### src/rtl/types_pkg.sv
// Shared types for the iterative RV32M multiply/divide unit.
package types_pkg;

  localparam int unsigned XLEN  = 32;
  localparam int unsigned CNT_W = $clog2(XLEN);

  localparam logic [6:0] FUNCT7_MULDIV = 7'b0000001;

  typedef enum logic [1:0] {
    StIdle,
    StCalc,
    StFixup,
    StDone
  } muldiv_state_e;

  typedef enum logic [2:0] {
    OpMul    = 3'b000,
    OpMulh   = 3'b001,
    OpMulhsu = 3'b010,
    OpMulhu  = 3'b011,
    OpDiv    = 3'b100,
    OpDivu   = 3'b101,
    OpRem    = 3'b110,
    OpRemu   = 3'b111
  } muldiv_op_e;

  function automatic logic op_is_div(input muldiv_op_e op);
    return op[2];
  endfunction

endpackage

### src/rtl/muldiv_datapath.sv
// Operand magnitudes, shift-add / restoring-divide accumulator, sign fixup and result register.
module muldiv_datapath
  import types_pkg::*;
#(
  parameter int unsigned XLEN = 32
) (
  input  logic            clk,
  input  logic            reset,
  input  logic            load,
  input  logic            step,
  input  logic            fixup,
  input  logic            short_load,
  input  logic [2:0]      funct3,
  input  logic [XLEN-1:0] rs1,
  input  logic [XLEN-1:0] rs2,
  output logic            shortcut,
  output logic [XLEN-1:0] result
);

  localparam logic [XLEN-1:0] MinNeg = {1'b1, {(XLEN-1){1'b0}}};

  muldiv_op_e          op_q, op_d, op_in;
  logic                neg_q, neg_d;
  logic [XLEN-1:0]     b_q, b_d;
  logic [2*XLEN-1:0]   acc_q, acc_d;
  logic [XLEN-1:0]     result_q, result_d;

  logic                s1, s2, div_zero, div_ovf, neg_in;
  logic [XLEN-1:0]     a_mag, b_mag, short_val, fix_val;
  logic [XLEN-1:0]     hi, lo;
  logic [XLEN:0]       mul_sum, div_shift, div_sub;
  logic [2*XLEN-1:0]   prod_fix;
  logic                unused_div_msb;

  assign hi             = acc_q[2*XLEN-1:XLEN];
  assign lo             = acc_q[XLEN-1:0];
  assign mul_sum        = {1'b0, hi} + (lo[0] ? {1'b0, b_q} : '0);
  assign div_shift      = {hi, lo[XLEN-1]};
  assign div_sub        = div_shift - {1'b0, b_q};
  // A successful trial leaves a remainder below the divisor, so the top bit is always clear.
  assign unused_div_msb = div_sub[XLEN];

  always_comb begin
    op_in    = muldiv_op_e'(funct3);
    s1       = rs1[XLEN-1] & (op_in inside {OpMulh, OpMulhsu, OpDiv, OpRem});
    s2       = rs2[XLEN-1] & (op_in inside {OpMulh, OpDiv, OpRem});
    a_mag    = s1 ? ('0 - rs1) : rs1;
    b_mag    = s2 ? ('0 - rs2) : rs2;
    neg_in   = (op_is_div(op_in) && funct3[1]) ? s1 : (s1 ^ s2);
    div_zero = op_is_div(op_in) && (rs2 == '0);
    div_ovf  = (op_in inside {OpDiv, OpRem}) && (rs1 == MinNeg) && (rs2 == '1);
    shortcut = div_zero || div_ovf;
    if (div_zero) begin
      short_val = funct3[1] ? rs1 : '1;
    end else begin
      short_val = funct3[1] ? '0 : MinNeg;
    end
  end

  always_comb begin
    prod_fix = neg_q ? ('0 - acc_q) : acc_q;
    unique case (op_q)
      OpMul:                     fix_val = prod_fix[XLEN-1:0];
      OpMulh, OpMulhsu, OpMulhu: fix_val = prod_fix[2*XLEN-1:XLEN];
      OpDiv, OpDivu:             fix_val = neg_q ? ('0 - lo) : lo;
      OpRem, OpRemu:             fix_val = neg_q ? ('0 - hi) : hi;
      default:                   fix_val = '0;
    endcase
  end

  always_comb begin
    op_d     = op_q;
    neg_d    = neg_q;
    b_d      = b_q;
    acc_d    = acc_q;
    result_d = result_q;
    if (load) begin
      op_d  = op_in;
      neg_d = neg_in;
      if (op_is_div(op_in)) begin
        b_d   = b_mag;
        acc_d = {{XLEN{1'b0}}, a_mag};
      end else begin
        b_d   = a_mag;
        acc_d = {{XLEN{1'b0}}, b_mag};
      end
    end else if (step) begin
      if (op_is_div(op_q)) begin
        if (div_shift >= {1'b0, b_q}) begin
          acc_d = {div_sub[XLEN-1:0], lo[XLEN-2:0], 1'b1};
        end else begin
          acc_d = {div_shift[XLEN-1:0], lo[XLEN-2:0], 1'b0};
        end
      end else begin
        acc_d = {mul_sum, lo[XLEN-1:1]};
      end
    end
    if (short_load) begin
      result_d = short_val;
    end else if (fixup) begin
      result_d = fix_val;
    end
  end

  always_ff @(posedge clk or posedge reset) begin
    if (reset) begin
      op_q     <= OpMul;
      neg_q    <= 1'b0;
      b_q      <= '0;
      acc_q    <= '0;
      result_q <= '0;
    end else begin
      op_q     <= op_d;
      neg_q    <= neg_d;
      b_q      <= b_d;
      acc_q    <= acc_d;
      result_q <= result_d;
    end
  end

  assign result = result_q;

endmodule

### src/rtl/muldiv_sequencer.sv
// Iterative RV32M multiply/divide sequencer: FSM, iteration counter and pipeline stall.
module muldiv_sequencer
  import types_pkg::*;
#(
  parameter int unsigned XLEN  = 32,
  parameter int unsigned CNT_W = $clog2(XLEN)
) (
  input  logic            clk,
  input  logic            reset,
  input  logic            start,
  input  logic [2:0]      funct3,
  input  logic [XLEN-1:0] rs1,
  input  logic [XLEN-1:0] rs2,
  input  logic            flush,
  output logic            busy,
  output logic            stall,
  output logic            done,
  output logic [XLEN-1:0] result
);

  muldiv_state_e    state_q, state_d;
  logic [CNT_W-1:0] cnt_q, cnt_d;
  logic             accept, shortcut;

  assign accept = (state_q == StIdle) && start && !flush;

  always_comb begin
    state_d = state_q;
    cnt_d   = cnt_q;
    unique case (state_q)
      StIdle: begin
        if (accept) begin
          state_d = shortcut ? StDone : StCalc;
          cnt_d   = CNT_W'(XLEN - 1);
        end
      end
      StCalc: begin
        cnt_d = cnt_q - CNT_W'(1);
        if (cnt_q == '0) begin
          state_d = StFixup;
        end
      end
      StFixup: state_d = StDone;
      StDone:  state_d = StIdle;
      default: state_d = StIdle;
    endcase
    if (flush) begin
      state_d = StIdle;
    end
  end

  always_ff @(posedge clk or posedge reset) begin
    if (reset) begin
      state_q <= StIdle;
      cnt_q   <= '0;
    end else begin
      state_q <= state_d;
      cnt_q   <= cnt_d;
    end
  end

  assign busy = (state_q == StCalc) || (state_q == StFixup);
  assign done = (state_q == StDone);
  // A start held through reset must not stall the pipeline until reset is released.
  assign stall = !reset && (accept || busy);

  muldiv_datapath #(
    .XLEN(XLEN)
  ) u_datapath (
    .clk        (clk),
    .reset      (reset),
    .load       (accept && !shortcut),
    .step       ((state_q == StCalc) && !flush),
    .fixup      ((state_q == StFixup) && !flush),
    .short_load (accept && shortcut),
    .funct3     (funct3),
    .rs1        (rs1),
    .rs2        (rs2),
    .shortcut   (shortcut),
    .result     (result)
  );

endmodule

### config.mk
export PLATFORM = asap7
export DESIGN_NAME = muldiv_sequencer
export DESIGN_NICKNAME = d
export VERILOG_FILES = /design/src/rtl/types_pkg.sv /design/src/rtl/muldiv_datapath.sv /design/src/rtl/muldiv_sequencer.sv
export SDC_FILE = /design/constraint.sdc
export NUM_CORES = 1
export LEC_CHECK = 0
export BUFFER_PORTS_ARGS = -buffer_cell BUFx4_ASAP7_75t_R
export CAP_MARGIN = 20
export CORE_ASPECT_RATIO = 0.75
export CORE_MARGIN = 2
export CORE_UTILIZATION = 30
export CORNER = TC
export CTS_CLUSTER_DIAMETER = 10
export DETAILED_ROUTE_END_ITERATION = 8
export PLACE_DENSITY = 0.45
export SLEW_MARGIN = 20
export SYNTH_ARGS = -nofsm -noshare
export SYNTH_HDL_FRONTEND = slang
export SYNTH_HIERARCHICAL = 1
export SYNTH_MINIMUM_KEEP_SIZE = 0
export SYNTH_SLANG_ARGS = --single-unit
### constraint.sdc
# times in ps, capacitances in fF
create_clock -name clk -period 1355 [get_ports clk]
set_input_delay 271 -clock clk [delete_from_list [all_inputs] [get_ports clk]]
set_output_delay 271 -clock clk [all_outputs]
set_load 0.5 [all_outputs]
### asap7_excerpts/config.mk
# From asap7/config.mk (excerpt)
# A value set with ?= is a default, which the design's own settings replace.
export DONT_USE_CELLS          = *x1p*_ASAP7* *xp*_ASAP7*
export DONT_USE_CELLS          += SDF* ICG*
export IO_PLACER_H             ?= M4
export IO_PLACER_V             ?= M5
export PLACE_DENSITY ?= 0.60
export MIN_ROUTING_LAYER       ?= M2
export MIN_CLK_ROUTING_LAYER   ?= M4
export MAX_ROUTING_LAYER       ?= M7
### asap7_excerpts/tech.lef
# From asap7/lef/asap7_tech_1x_201209.lef (excerpt)
LAYER M1
  TYPE ROUTING ;
  DIRECTION VERTICAL ;
  PITCH 0.036 ;
  WIDTH 0.018 ;
END M1
LAYER M2
  TYPE ROUTING ;
  DIRECTION HORIZONTAL ;
  WIDTH 0.018 ;
  PITCH 0.045 0.036 ;
END M2
LAYER M3
  TYPE ROUTING ;
  DIRECTION VERTICAL ;
  PITCH 0.036 ;
  WIDTH 0.018 ;
END M3
LAYER M4
  TYPE ROUTING ;
  DIRECTION HORIZONTAL ;
  PITCH 0.048 ;
  WIDTH 0.024 ;
END M4
LAYER M5
  TYPE ROUTING ;
  DIRECTION VERTICAL ;
  PITCH 0.048 ;
  WIDTH 0.024 ;
END M5
LAYER M6
  TYPE ROUTING ;
  DIRECTION HORIZONTAL ;
  PITCH 0.064 ;
  WIDTH 0.032 ;
END M6
LAYER M7
  TYPE ROUTING ;
  DIRECTION VERTICAL ;
  PITCH 0.064 ;
  WIDTH 0.032 ;
  TYPE ROUTING ;
  DIRECTION VERTICAL ;
END M7
# From asap7/lef/asap7sc7p5t_28_R_1x_220121a.lef (excerpt)
SITE asap7sc7p5t
  CLASS CORE ;
  SIZE 0.054 BY 0.270 ;
END asap7sc7p5t
### asap7_excerpts/setRC.tcl
# From asap7/setRC.tcl (excerpt)
# Resistance in kohm and capacitance in fF, per um of wire. Final timing uses extracted values instead.
set_layer_rc -layer M2 -resistance 4.62311E-02 -capacitance 1.84542E-01
set_layer_rc -layer M3 -resistance 3.63251E-02 -capacitance 1.53955E-01
set_layer_rc -layer M4 -resistance 2.03083E-02 -capacitance 1.89434E-01
set_layer_rc -layer M5 -resistance 1.93005E-02 -capacitance 1.71593E-01
set_layer_rc -layer M6 -resistance 1.18619E-02 -capacitance 1.76146E-01
set_layer_rc -layer M7 -resistance 1.25311E-02 -capacitance 1.47030E-01
set_wire_rc -signal -resistance 3.23151E-02 -capacitance 1.73323E-01
set_wire_rc -clock -resistance 5.13971E-02 -capacitance 1.44549E-01
### asap7_excerpts/cells.lib
/* An excerpt, not the whole library; the values are those that the flow read. It holds, for a
   selection of cell families, the type with the most instances after synthesis of the first run.
   Some cells of the worst setup path after layout of the first run are included. Delay tables are
   given for some arcs of that path, cut to the rows and columns near its slews and loads. Where
   several tables fit an arc's edges, the slowest sets its delay; tables that set no delay on this
   path are left out. The other tables are samples, cut to their first index points. Units and
   nominal conditions, the same in each file, are given once. Other cells, attributes and tables are
   omitted. */
/* asap7/lib/NLDM/asap7sc7p5t_AO_RVT_TT_nldm_211120.lib.gz */
library (asap7sc7p5t_AO_RVT_TT_nldm_211120) {
  delay_model : table_lookup;
  capacitive_load_unit (1,ff);
  leakage_power_unit : "1pW";
  time_unit : "1ps";
  voltage_unit : "1V";
  nom_temperature : 25;
  nom_voltage : 0.7;
  operating_conditions (PVT_0P7V_25C) {
    process : 1;
    temperature : 25;
    voltage : 0.7;
  }
  lu_table_template (delay_template_7x7_x1) {
    variable_1 : input_net_transition;
    variable_2 : total_output_net_capacitance;
  }
  cell (AO21x1_ASAP7_75t_R) {
    area : 0.08748;
    leakage_power () {
      value : 121.333;
    }
    pin (Y) {
      direction : output;
      function : "(A1 * A2) + (B)";
      timing () {
        related_pin : "B";
        timing_sense : positive_unate;
        timing_type : combinational;
        when : "(!A1 * A2)";
        cell_fall (delay_template_7x7_x1) {
          index_1 ("10, 20, 40, 80, 160");
          index_2 ("0.72, 1.44");
          values ( \
            "22.0584, 25.1099", \
            "24.6174, 27.6486", \
            "28.9417, 32.0751", \
            "35.149, 38.4277", \
            "44.1108, 47.6239" \
          );
        }
      }
    }
    pin (A1) {
      direction : input;
      capacitance : 0.556025;
      rise_capacitance : 0.556025;
      fall_capacitance : 0.547479;
    }
    pin (A2) {
      direction : input;
      capacitance : 0.57002;
      rise_capacitance : 0.57002;
      fall_capacitance : 0.56961;
    }
    pin (B) {
      direction : input;
      capacitance : 0.570737;
      rise_capacitance : 0.56451;
      fall_capacitance : 0.570737;
    }
  }
}
/* asap7/lib/NLDM/asap7sc7p5t_INVBUF_RVT_TT_nldm_220122.lib.gz */
library (asap7sc7p5t_INVBUF_RVT_TT_nldm_211120) {
  lu_table_template (delay_template_7x7_x1) {
    variable_1 : input_net_transition;
    variable_2 : total_output_net_capacitance;
  }
  cell (BUFx2_ASAP7_75t_R) {
    area : 0.0729;
    leakage_power () {
      value : 136.426;
    }
    pin (Y) {
      direction : output;
      function : "A";
    }
    pin (A) {
      direction : input;
      capacitance : 0.534279;
      rise_capacitance : 0.534279;
      fall_capacitance : 0.53423;
    }
  }
  cell (BUFx4_ASAP7_75t_R) {
    area : 0.10206;
    pin (Y) {
      direction : output;
      function : "A";
      timing () {
        related_pin : "A";
        timing_sense : positive_unate;
        timing_type : combinational;
        cell_fall (delay_template_7x7_x1) {
          index_1 ("5, 10");
          index_2 ("2.88, 5.76, 11.52");
          values ( \
            "26.2343, 29.8807, 35.8191", \
            "27.8941, 31.5193, 37.4587" \
          );
        }
      }
    }
    pin (A) {
      direction : input;
      capacitance : 0.538751;
      rise_capacitance : 0.538751;
      fall_capacitance : 0.538594;
    }
  }
  cell (INVx1_ASAP7_75t_R) {
    area : 0.04374;
    pin (Y) {
      direction : output;
      function : "!A";
      timing () {
        related_pin : "A";
        timing_sense : negative_unate;
        timing_type : combinational;
        cell_fall (delay_template_7x7_x1) {
          index_1 ("10, 20, 40, 80");
          index_2 ("0.72, 1.44");
          values ( \
            "7.71302, 10.1596", \
            "10.1061, 13.3743", \
            "13.269, 17.8226", \
            "17.3575, 23.7179" \
          );
        }
      }
    }
    pin (A) {
      direction : input;
      capacitance : 0.619928;
      rise_capacitance : 0.619928;
      fall_capacitance : 0.619647;
    }
  }
}
/* asap7/lib/NLDM/asap7sc7p5t_OA_RVT_TT_nldm_211120.lib.gz */
library (asap7sc7p5t_OA_RVT_TT_nldm_211120) {
  lu_table_template (delay_template_7x7_x1) {
    variable_1 : input_net_transition;
    variable_2 : total_output_net_capacitance;
  }
  cell (OAI21x1_ASAP7_75t_R) {
    area : 0.11664;
    pin (Y) {
      direction : output;
      function : "(!A1 * !A2) + (!B)";
      timing () {
        related_pin : "B";
        timing_sense : negative_unate;
        timing_type : combinational;
        when : "(!A1 * A2)";
        cell_rise (delay_template_7x7_x1) {
          index_1 ("5, 10, 20");
          index_2 ("0.72, 1.44, 2.88");
          values ( \
            "5.88369, 7.38164, 10.3578", \
            "7.60253, 9.22537, 12.1412", \
            "10.0604, 12.2765, 15.8883" \
          );
        }
      }
    }
    pin (A1) {
      direction : input;
      capacitance : 1.1124;
      rise_capacitance : 1.1124;
      fall_capacitance : 1.09705;
    }
    pin (A2) {
      direction : input;
      capacitance : 0.952497;
      rise_capacitance : 0.952497;
      fall_capacitance : 0.952422;
    }
    pin (B) {
      direction : input;
      capacitance : 1.25069;
      rise_capacitance : 1.24855;
      fall_capacitance : 1.25069;
    }
  }
}
/* asap7/lib/NLDM/asap7sc7p5t_SIMPLE_RVT_TT_nldm_211120.lib.gz */
library (asap7sc7p5t_SIMPLE_RVT_TT_nldm_211120) {
  lu_table_template (delay_template_7x7_x1) {
    variable_1 : input_net_transition;
    variable_2 : total_output_net_capacitance;
  }
  power_lut_template (power_template_7x7_x1) {
    variable_1 : input_transition_time;
    variable_2 : total_output_net_capacitance;
  }
  cell (AND2x2_ASAP7_75t_R) {
    area : 0.08748;
    pin (Y) {
      direction : output;
      function : "(A * B)";
      timing () {
        related_pin : "A";
        timing_sense : positive_unate;
        timing_type : combinational;
        cell_fall (delay_template_7x7_x1) {
          index_1 ("5, 10");
          index_2 ("23.04, 46.08");
          values ( \
            "57.0317, 94.551", \
            "58.8645, 96.4032" \
          );
        }
      }
    }
    pin (A) {
      direction : input;
      capacitance : 0.483326;
      rise_capacitance : 0.483326;
      fall_capacitance : 0.470103;
    }
    pin (B) {
      direction : input;
      capacitance : 0.526322;
      rise_capacitance : 0.526025;
      fall_capacitance : 0.526322;
    }
  }
  cell (OR3x1_ASAP7_75t_R) {
    area : 0.08748;
    pin (Y) {
      direction : output;
      function : "(A) + (B) + (C)";
      timing () {
        related_pin : "A";
        timing_sense : positive_unate;
        timing_type : combinational;
        cell_fall (delay_template_7x7_x1) {
          index_1 ("20, 40, 80");
          index_2 ("2.88, 5.76");
          values ( \
            "39.1567, 49.4658", \
            "44.7739, 55.0552", \
            "53.1983, 63.8639" \
          );
        }
      }
    }
    pin (A) {
      direction : input;
      capacitance : 0.591509;
      rise_capacitance : 0.591509;
      fall_capacitance : 0.589412;
    }
    pin (B) {
      direction : input;
      capacitance : 0.553062;
      rise_capacitance : 0.541743;
      fall_capacitance : 0.553062;
    }
    pin (C) {
      direction : input;
      capacitance : 0.553348;
      rise_capacitance : 0.540973;
      fall_capacitance : 0.553348;
    }
  }
  cell (XNOR2x2_ASAP7_75t_R) {
    area : 0.16038;
    leakage_power () {
      value : 236.537;
    }
    pin (Y) {
      direction : output;
      function : "(A * B) + (!A * !B)";
      internal_power () {
        related_pin : "B";
        when : "!A";
        rise_power (power_template_7x7_x1) {
          index_1 ("5, 10");
          index_2 ("1.44, 2.88, 5.76");
          values ( \
            "0.489691, 0.497529, 0.505231", \
            "0.485732, 0.493245, 0.500665" \
          );
        }
      }
    }
    pin (A) {
      direction : input;
      capacitance : 0.972655;
      rise_capacitance : 0.968393;
      fall_capacitance : 0.972655;
    }
    pin (B) {
      direction : input;
      capacitance : 0.940348;
      rise_capacitance : 0.940348;
      fall_capacitance : 0.83577;
    }
  }
}
# Word level (Yosys, flattened, before mapping)
# Index checks and enable logic that the tools add are counted.
totals:
  ff_bits: 139
  inputBits: 71
  output_inout_bits: 35
op_classes:
  add_sub_neg: 8
  n_lt_le_gt_ge: 1
  n_eq_ne: 19
  mux: 26
  bitwise_logic: 3
  n_reduce_logical: 32
op_table:
  columns: ["op", "count"]
  rows:
  - ["$mux 32", 12]
  - ["$mux 64", 5]
  - ["$pmux 32 s4", 1]
  - ["$sub 1x32->32 const A", 4]
  - ["$eq 32x32->1 const B", 2]
  - ["$sub 1x64->64 const A", 1]
  - ["$add 32x32->33", 1]
  - ["$ge 33x32->1", 1]
  - ["$logic_not 32->1", 1]
  - ["$sub 32x32->32", 1]
  - ["$eq 3x3->1 const B", 6]
  - ["$logic_and 1x1->1", 11]
  - ["$pmux 5 s2", 1]
  - ["$eq 3x2->1 const B", 3]
  - ["$mux 2", 4]
  - ["$pmux 2 s4", 1]
  - ["$reduce_bool 2->1", 4]
  - ["$eq 3x1->1 const B", 2]
  - ["$ne 3x3->1 const B", 2]
  - ["$logic_not 5->1", 1]
  - ["$mux 5", 1]
  - ["$sub 5x1->5 const B", 1]
  - ["$eq 2x2->1 const B", 2]
  - ["$reduce_and 2->1", 2]
  - ["13 further kinds", 19]

# Longest topological paths before layout
# Gate-level depths: netlist of the first run.
logic_depth:
  word_depth: 9
  mapped_depth: 18
  depth_no_buf: 15

# By module
# The synthesis of the first run kept the hierarchy.
by_module_without_submodules:
  columns: ["mod", "instances", "cells_each", "area_each_um2", "seq_area_each_um2"]
  rows:
  - ["muldiv_datapath", 1, 2316, 276.758, 50.039]
  - ["muldiv_sequencer", 1, 53, 6.663, 2.654]

# Worst setup path after synthesis of the first run
# No wires, ideal clock.
synth_timing:
  path_kind: "input -> register"
  start: "input rs1[4]"
  end: "register u_datapath.acc_q[44]"
  setup_ps: 26.5
  t_arrival_ps: 774.6
  required_time_ps: 1328.5
  slack_ps: 553.9
  cell_stages: 17
  path_buffers: 2
  path_cell_list: "OR5x1 -> OR4x1 -> OR4x1 -> OR3x1 -> OR3x1 -> OR3x1 -> INVx1 -> AO21x1 -> INVx1 -> AND2x2 -> BUFx2 -> INVx1 -> NAND2x1 -> BUFx2 -> AO21x1 -> AO21x1 -> OAI21x1"
synth_between:
  elab_chain_cells: 7
synth_rtl:
  columns: ["item", "line", "text"]
  rows:
  - ["start: declaration", "muldiv_sequencer.sv:12", "input logic [XLEN-1:0] rs1,"]
  - ["$eq 32x32->1 (*)", "muldiv_datapath.sv:51", "div_ovf = (op_in inside {OpDiv, OpRem}) && (rs1 == MinNeg) && (rs2 == '1);"]
  - ["$logic_and 1x1->1 (*) (2 in a row)", "muldiv_datapath.sv:51", null]
  - ["$logic_or 1x1->1 (*)", "muldiv_datapath.sv:52", "shortcut = div_zero || div_ovf;"]
  - ["named net shortcut", "muldiv_sequencer.sv:23", "logic accept, shortcut;"]
  - ["$logic_not 1->1 (*)", "muldiv_sequencer.sv:72", ".load (accept && !shortcut),"]
  - ["$logic_and 1x1->1 (*)", "muldiv_sequencer.sv:72", null]
  - ["$mux 64 or $reduce_bool 2->1 (tied branches)", null, null]
  - ["end signal: assignment", "muldiv_datapath.sv:110", "acc_q <= '0;"]
  - ["end signal: assignment", "muldiv_datapath.sv:116", "acc_q <= acc_d;"]
  - ["end: declaration", "muldiv_datapath.sv:25", "logic [2*XLEN-1:0] acc_q, acc_d;"]
# The timed path passes the listed nets; every way through them passes the cells marked *.
# A chain may end at the register's enable or synchronous reset.

# Worst setup path in the final report of the first run
layout_timing:
  start: "input rs1[3]"
  end: "register u_datapath.acc_q[44]"
# The elaborated chain is that of the path after synthesis.

# Cells and area after synthesis of the first run, for the excerpt's cell types
synth_cell_usage:
  columns: ["lib_cell", "count", "total_area_um2"]
  rows:
  - ["AO21x1", 242, 21.170]
  - ["XNOR2x2", 231, 37.048]
  - ["BUFx2", 192, 13.997]
  - ["AND2x2", 191, 16.709]
  - ["INVx1", 145, 6.342]
  - ["OR3x1", 91, 7.961]
  - ["OAI21x1", 83, 9.681]
  - ["types not in the excerpt (41)", 1194, 170.513]
  - ["total", 2369, 283.421]

# Slew, load and delay along the final worst setup path of the first run
# Extracted parasitics: loads include the wires, and delays are computed at the effective capacitance, not at the whole load.
layout_launch:
  path_kind: "input -> register"
  input_arrival_ps: 271.0
layout_arcs:
  columns: ["lib_cell", "arc", "edge_in_out", "wire_delay_in_ps", "input_slew_ps", "fanout", "load_fF", "arc_delay_ps", "t_out_ps"]
  rows:
  - ["BUFx4", "A -> Y", "fall -> fall", 0.1, 0.3, 4, 4.15, 26.1, 297.2]
  - ["OR5x1", "D -> Y", "fall -> fall", 0.1, 15.6, 4, 3.30, 60.2, 357.5]
  - ["OR4x1", "D -> Y", "fall -> fall", 0.7, 35.6, 5, 4.51, 58.5, 416.7]
  - ["OR4x1", "C -> Y", "fall -> fall", 1.3, 42.4, 8, 7.12, 68.4, 486.5]
  - ["OR3x1", "A -> Y", "fall -> fall", 2.8, 60.8, 3, 2.89, 48.9, 538.2]
  - ["OR3x1", "C -> Y", "fall -> fall", 0.4, 28.0, 3, 1.97, 38.3, 577.0]
  - ["OR3x1", "C -> Y", "fall -> fall", 0.2, 21.0, 2, 1.56, 35.4, 612.6]
  - ["INVx1", "A -> Y", "fall -> rise", 0.1, 17.9, 1, 0.69, 10.8, 623.5]
  - ["AO21x1", "A1 -> Y", "rise -> rise", 0.1, 11.6, 3, 2.01, 23.9, 647.4]
  - ["INVx1", "A -> Y", "rise -> fall", 0.2, 23.0, 1, 0.58, 9.9, 657.5]
  - ["AND2x2", "A -> Y", "fall -> fall", 0.0, 9.9, 35, 32.76, 70.0, 727.6]
  - ["INVx2", "A -> Y", "fall -> rise", 7.0, 128.4, 28, 25.56, 96.6, 831.1]
  - ["NAND2x1", "A -> Y", "rise -> fall", 9.4, 141.9, 12, 16.43, 79.1, 919.7]
  - ["AO21x1", "B -> Y", "fall -> fall", 8.5, 142.2, 1, 0.86, 42.7, 970.9]
  - ["AO21x1", "B -> Y", "fall -> fall", 0.1, 14.6, 1, 1.36, 25.9, 996.9]
  - ["OAI21x1", "B -> Y", "fall -> rise", 0.2, 17.0, 1, 0.62, 9.0, 1006.1]
layout_capture:
  t_arrival_ps: 1006.1
  required_time_ps: 1405.8
  slack_ps: 399.7

==> results of run 1 <==
metal layers:
metal | vias up | GRT usage (%)
M5 | 6 | 1.66
M6 | 0 | 0.0545
M4 | 143 | 3.39
M1 | 8465 | -
M2 | 14300 | 25.5
M3 | 1656 | 16.8
M7 | - | 0
metrics by stage:
step	worst slack [ps]	instance area [um2]
finish	400	302
global route	384	302
CTS	427	301
detailed placement	345	294
global placement	350	294
floorplan	554	289
area by class of cell:
type                    instances  area (um2)  area share (%)
clock buffers                  22        6.24            2.07
clock inverters                10       0.977           0.324
inverters                     146        6.49            2.15
multi-input cells            1883         209            69.4
flip-flops and latches        139        52.7            17.5
well taps                     243        7.09            2.35
tie cells                     139        6.08            2.02
repair buffers                123        12.8            4.23
cells in the final DEF (no fill, tap or decap), types with 16 or more instances in the layout:
cell type and n:
BUFx16f 16, AO22x1 21, AND2x2 191, AND5x1 22, OR5x1 22, AOI21x1 70, MAJx2 23, TIEHIx1 139
XNOR2x2 231, BUFx4 105, OAI21x1 83, OA211x2 90, OR3x1 91, AND3x1 97, DFFASRHQNx1 139, AO21x1 242
XOR2x2 35, OR4x1 42, NAND2x1 117, AOI22x1 19, AND4x1 42, NOR2x1 80, OA21x2 152, INVx1 141
OR2x2 67, AO32x1 31, AO221x1 28
how the worst min path moves through the flow:
stage | cells after the start | slack [ps] | end | startpoint
after detailed placement | 1 | 57 | u_datapath/result[2]$_DFFE_PP0P_ | u_datapath/result[2]$_DFFE_PP0P_
final | 1 | 57 | u_datapath/result[26]$_DFFE_PP0P_ | u_datapath/result[26]$_DFFE_PP0P_
after floorplan | 1 | 55 | u_datapath/result[20]$_DFFE_PP0P_ | u_datapath/result[20]$_DFFE_PP0P_
after CTS | 1 | 57 | u_datapath/result[2]$_DFFE_PP0P_ | u_datapath/result[2]$_DFFE_PP0P_
after global routing | 1 | 58 | u_datapath/result[26]$_DFFE_PP0P_ | u_datapath/result[26]$_DFFE_PP0P_
after global placement | 1 | 57 | u_datapath/result[2]$_DFFE_PP0P_ | u_datapath/result[2]$_DFFE_PP0P_
synth_stat cells (all sizes together):
master,number
AND2,192
AND3,99
AND4,43
AND5,22
AO21,242
AO211,5
AO22,21
AO221,28
AO222,3
AO31,3
AO32,31
AOI21,70
AOI211,13
AOI22,19
AOI221,4
BUF,199
DFFASRHQN,139
FA,2
INV,146
MAJ,23
NAND2,117
NAND3,7
NOR2,80
NOR3,8
OA21,152
OA211,90
OA22,7
OA221,1
OA222,9
OA31,9
OA33,1
OAI21,83
OAI22,11
OR2,67
OR3,91
OR4,42
OR5,22
TIEHI,2
XNOR2,231
XOR2,35
state kept, by name (all words and copies together), names as in the netlist:
register and count:
cnt_q 5, u_datapath/neg_q 1, u_datapath/result 32, u_datapath/b_q 32, u_datapath/acc_q 64, u_datapath/op_q 3, state_q 2
cells by family (layout without fill, tap and decap cells):
logic type | Yosys count | count (layout) | synth area share (%)
AND/OR/NAND/NOR | 790 | 790 | 25.7
XOR/XNOR | 266 | 266 | 15.1
other | 2 | 139 | 0.0309
AO/OA/AOI/OAI | 802 | 802 | 31.9
flip-flops | 139 | 139 | 18.6
adder cells (fa/ha/maj) | 25 | 25 | 1.21
buffers and inverters | 345 | 301 | 7.57
report_power, final:
| part | switching, W | internal, W | leakage, nW |
|---|---|---|---|
| Combinational | 0.000423 | 0.000459 | 212 |
| Sequential | 0.000117 | 0.000147 | 24.1 |
| Clock | 0.0000664 | 0.000101 | 11.0 |
| Total | 0.000606 | 0.000707 | 247 |
==> qor.yml, run 1 <==
status:
  outcome: "completed"
timing:
  finalHoldViolations: 0
  hold_ws_ps: 57.0
  fmax_ghz: 1.05
  period_minus_slack_ps: 955
  tightest_slew_ps: 257
  setup_tns_ps: 0
  grt_setup_unrepaired: "no"
  setup_viol: 0
  skew_ps: 11.7
  period_share_pct: 70.5
  relSlewSlack_pct: 19.6
  maxSlewViolCount: 0
worst_setup_path:
  worstSetupPathDepth: 16
  cp.arrival_ps: 1006
  crit_type: "input port to register"
  critPathRequiredTime_ps: 1406
  reg2reg_slack_ps: 676
  crit_start: "rs1[3]"
  rr_endpoint: "u_datapath/acc_q[63]$_DFFE_PP0P_"
  slowest_delay_ps: 97
  worstRegToRegCells: 12
  cp-end-kind: "register"
  path_cells: "BUFx4 -> OR5x1 -> OR4x1 -> OR4x1 -> OR3x1 -> OR3x1 -> OR3x1 -> INVx1 -> AO21x1 -> INVx1 -> AND2x2 -> INVx2 -> NAND2x1 -> AO21x1 -> AO21x1 -> OAI21x1"
  crit_end: "u_datapath/acc_q[44]$_DFFE_PP0P_"
  setup.worst_path.start_class: "input port"
  path_max_fanout: 35
  slowest_stage: "INVx2"
  critPathBufInv: 4
  path_delay_family: "simple AND/OR/NAND/NOR gates"
  timing.rr.start: "u_datapath/acc_q[0]$_DFFE_PP0P_"
drt:
  wl_m2_um: 4560
  wl_m4_um: 1050
  drt_iter0_markers: 667
  routed_wl_um: 10100
  wl_per_cell_um: 3.74
  post-route-drc-count: 0
  wl_m3_um: 4300
  firstDrtPassIters: 4
  detail-route-antenna-nets: 0
  vias: 24600
  via_per_inst: 9.08
  top_layer: "M6"
clock_network:
  root_buffer: "BUFx8"
  htreeDepth: 4
  cts_tree: "done"
  clkLatencyLatePin_ps: 88
  hold_buffers: 0
  clockBufferDepth: 2
  postCtsSetupRepairBufs: 0
  cts_buffers: 17
  clk_pin_slew_worst_paths_ps: 14
  numClockSinks: 139
  cts_resized: 0
power_and_ir_drop:
  power.density_nw_per_um2: 4350
  p_total_w: 0.00131
  ir_worst_vdd_uv: 1330
  leakagePower_nw: 247
cells_and_area:
  nNetsFinal: 2522
  num_antenna_cells: 0
  fillers: 4493
  post-route-util_pct: 32.5
  drive_above_1_share_pct: 40.3
  syn2layout_area_growth_pct: 6.38
  layoutNonFillerInstCount: 2705
global_route:
  grt_use_total_pct: 9.66
  grt_pass1_vias: 20300
  grt_max_degree: 84
  grt_overflow: 0
  grt_pass1_wl_um: 14100
die:
  rows: 97
  core_region_area_um2: 928
  fp.dieH_um: 30.6
  initial_core_util_pct: 30.5
  io-pin-count: 106
  die_width_um: 39.5
  die_area_um2: 1210
synth:
  ys_top_cells_by_area: "DFFASRHQNx1, XNOR2x2, AO21x1"
  synth_area_leader_cell: "DFFASRHQNx1"
  yosys.cell_types.count: 48
  synth_warnings: 33
  yosysTopAreaCellShare_pct: 18.6
  syn_avg_cell_area_um2: 0.120
  synth_seq_cells: 139
  synthCells: 2369
  syn-cell-area_um2: 283
  ys_seq_area_share_pct: 18.6
placement:
  dpl.cell_count: 2672
  hpwlAfterDp_um: 7810
  gp_congestion: 0.602
  portBuffers: 105
min_path:
  min_path_type: "register to register"
job:
  cap_viol_max_count: 0
(Power assumes the default switching activity.)
==> run 2, diff against run 1 <==
==> constraint.sdc (replaced) <==
# times in ps, capacitances in fF
create_clock -name clk -period 890 [get_ports clk]
set_input_delay 178 -clock clk [delete_from_list [all_inputs] [get_ports clk]]
set_output_delay 178 -clock clk [all_outputs]
set_load 0.5 [all_outputs]
==> qor.yml, run 2 (synthesized netlist as in run 1, its figures left out) <==
clock_network:
  cts_buffers: 17  # unchanged
  hold_buffers: 0  # unchanged
  cts_resized: 0  # unchanged
  numClockSinks: 139  # unchanged
  root_buffer: "BUFx8"
  htreeDepth: 4  # unchanged
  clk_pin_slew_worst_paths_ps: 14  # about the same
  postCtsSetupRepairBufs: 0  # unchanged
  clkLatencyLatePin_ps: 90  # about the same
  cts_tree: "done"
  clockBufferDepth: 2  # unchanged
timing:
  skew_ps: 13.4  # +1.68 ps
  worst_slack_ps: 151  # -249 ps
  setup_viol: 0  # unchanged
  finalHoldViolations: 0  # unchanged
  period_minus_slack_ps: 739
  grt_setup_unrepaired: "no"
  period_share_pct: 83.0
  relSlewSlack_pct: 19.6  # -0.069 points
  maxSlewViolCount: 0  # unchanged
  tightest_slew_ps: 257  # +0.222 ps
  fmax_ghz: 1.35
  setup_tns_ps: 0  # unchanged
placement:
  portBuffers: 105  # unchanged
  hpwlAfterDp_um: 7870  # +0.81%
  dpl-instance-area_um2: 295  # +0.39%
  dpl_worst_slack_ps: 89.7  # -255 ps
  gp_congestion: 0.605  # +0.53%
drt:
  routed_wl_um: 10200  # +1.0%
  wl_per_cell_um: 3.76  # +0.52%
  firstDrtPassIters: 4  # unchanged
  drt_iter0_markers: 638  # -4.3%
  vias: 24700  # +0.51%
  post-route-drc-count: 0  # unchanged
  via_per_inst: 9.08  # about the same
  detail-route-antenna-nets: 0  # unchanged
power_and_ir_drop:
  leakagePower_nw: 250  # +1.3%
  power.density_nw_per_um2: 6600  # +52%
  ir_worst_vdd_uv: 2090  # +58%
  clkPwrFrac_pct: 12.6  # -0.2 points
  combPwrFrac_pct: 68.1  # +0.9 points
  p_total_w: 0.00201  # +53%
  p_sw_share_pct: 46.5  # +0.37 points
  power_switching_w: 0.000934  # +54%
  power_frac_seq_pct: 19.3  # -0.8 points
  p_int_w: 0.00107  # +52%
cells_and_area:
  post-route-util_pct: 32.8  # +0.27 points
  fillers: 4439  # -1.2%
  top_register: "u_datapath/acc_q"
  largest_reg_flops: 64  # unchanged
  num_antenna_cells: 0  # unchanged
  final_cell_mix: "AO21x1, XNOR2x2, AND2x2, OA21x2, INVx1"
  drive_above_1_share_pct: 40.6  # +0.31 points
  layout_commonest_cell: "AO21x1"
  multi_input_area_um2: 209  # unchanged
  seq_area_um2: 52.7  # unchanged
  syn2layout_area_growth_pct: 7.28
  nNetsFinal: 2535  # +0.52%
  finish.instance_area_um2: 304  # +0.85%
die:
  die_area_um2: 1210  # unchanged
  initial_core_util_pct: 30.5  # unchanged
  fp.dieH_um: 30.6  # unchanged
  io-pin-count: 106  # unchanged
  core_region_area_um2: 928  # unchanged
  die_width_um: 39.5  # unchanged
  rows: 97  # unchanged
worst_setup_path:
  setup.worst_path.start_class: "input port"
  cp.arrival_ps: 789  # -217 ps
  crit_type: "input port to register"
  worstRegToRegCells: 11  # -1
  critPathRequiredTime_ps: 940  # -465 ps
  path_max_fanout: 21  # -40%
  cp-end-kind: "register"
job:
  cap_viol_max_count: 0  # unchanged
min_path:
  hold_depth: 1  # unchanged
  min_path_type: "register to register"
global_route:
  grt_overflow: 0  # unchanged
  grt_pass1_vias: 20300  # +0.13%
  grt_max_degree: 86  # +2.4%
  grt_pass1_wl_um: 14100  # +0.14%
  grt_use_total_pct: 9.72  # +0.059 points
status:
  outcome: "completed"
==> run 2: cell count changes in the layout (fill, tap and decap cells not counted) <==
cell	change
CKINVDCx6p67	+1
CKINVDCx5p33	+3
INVx5	-4
BUFx6f	+3
INVx6	+1
BUFx8	-3
BUFx16f	+1
BUFx3	+8
INVx4	+1
BUFx24	+1
BUFx2	+1
==> run 2: path summary, 6_finish.rpt <==
kind | startpoint | to | slack [ps]
max | rs2[0] | u_datapath/acc_q[44]$_DFFE_PP0P_ | 151
min | u_datapath/result[17]$_DFFE_PP0P_ | u_datapath/result[17]$_DFFE_PP0P_ | 57
max reg2reg | u_datapath/acc_q[58]$_DFFE_PP0P_ | u_datapath/acc_q[60]$_DFFE_PP0P_ | 277
min reg2reg | u_datapath/result[17]$_DFFE_PP0P_ | u_datapath/result[17]$_DFFE_PP0P_ | 57
max in group asynchronous | reset | u_datapath/acc_q[58]$_DFFE_PP0P_ | 638
min in group asynchronous | reset | u_datapath/result[15]$_DFFE_PP0P_ | 107
==> run 2: cell type report <==
cell class | instances | area share (%)
timing repair buffer | 136 | 4.82
clock inverter | 12 | 0.686
inverter | 146 | 2.13
tie | 139 | 2.00
clock buffer | 20 | 1.90
sequential | 139 | 17.3
multi-input combinational | 1883 | 68.8
tap | 243 | 2.33
==> run 2: power groups by stage <==
stage,clock [W],sequential [W],combinational [W]
2_1_floorplan,0,0.000269,0.00128
3_3_place_gp,0,0.000387,0.00134
3_5_place_dp,0,0.000387,0.00135
4_1_cts,0.000255,0.000384,0.00135
5_1_grt,0.000262,0.000393,0.00141
6_report,0.000253,0.000388,0.00137
==> run 2: metal layers <==
layer  wire length (um)  vias to the layer above  track usage (%)
M7                    0                        -                0
M6                    0                        0                0
M5                  220                        2             1.83
M4                 1110                      157             3.48
M3                 4290                     1622             16.7
M2                 4600                    14400             25.8
M1                    -                     8492                -
==> run 2: critical path, stage by stage <==
cell and delay (ps):
BUFx4 28, OR5x1 54, OR5x1 68, OR4x1 56, OR3x1 45, OR3x1 49
NOR2x1 22, AO21x1 28, INVx1 11, AND2x2 46, INVx2 46, NAND2x1 68
AO21x1 41, AO21x1 26, OAI21x1 9
==> run 2: through the flow <==
stage          hold WS (ps)  cells
2_1_floorplan          55.2   2506
3_3_place_gp           57.4   2683
3_5_place_dp           57.6   2683
4_1_cts                57.4   2715
5_1_grt                58.9   2718
6_report               57.5   2718
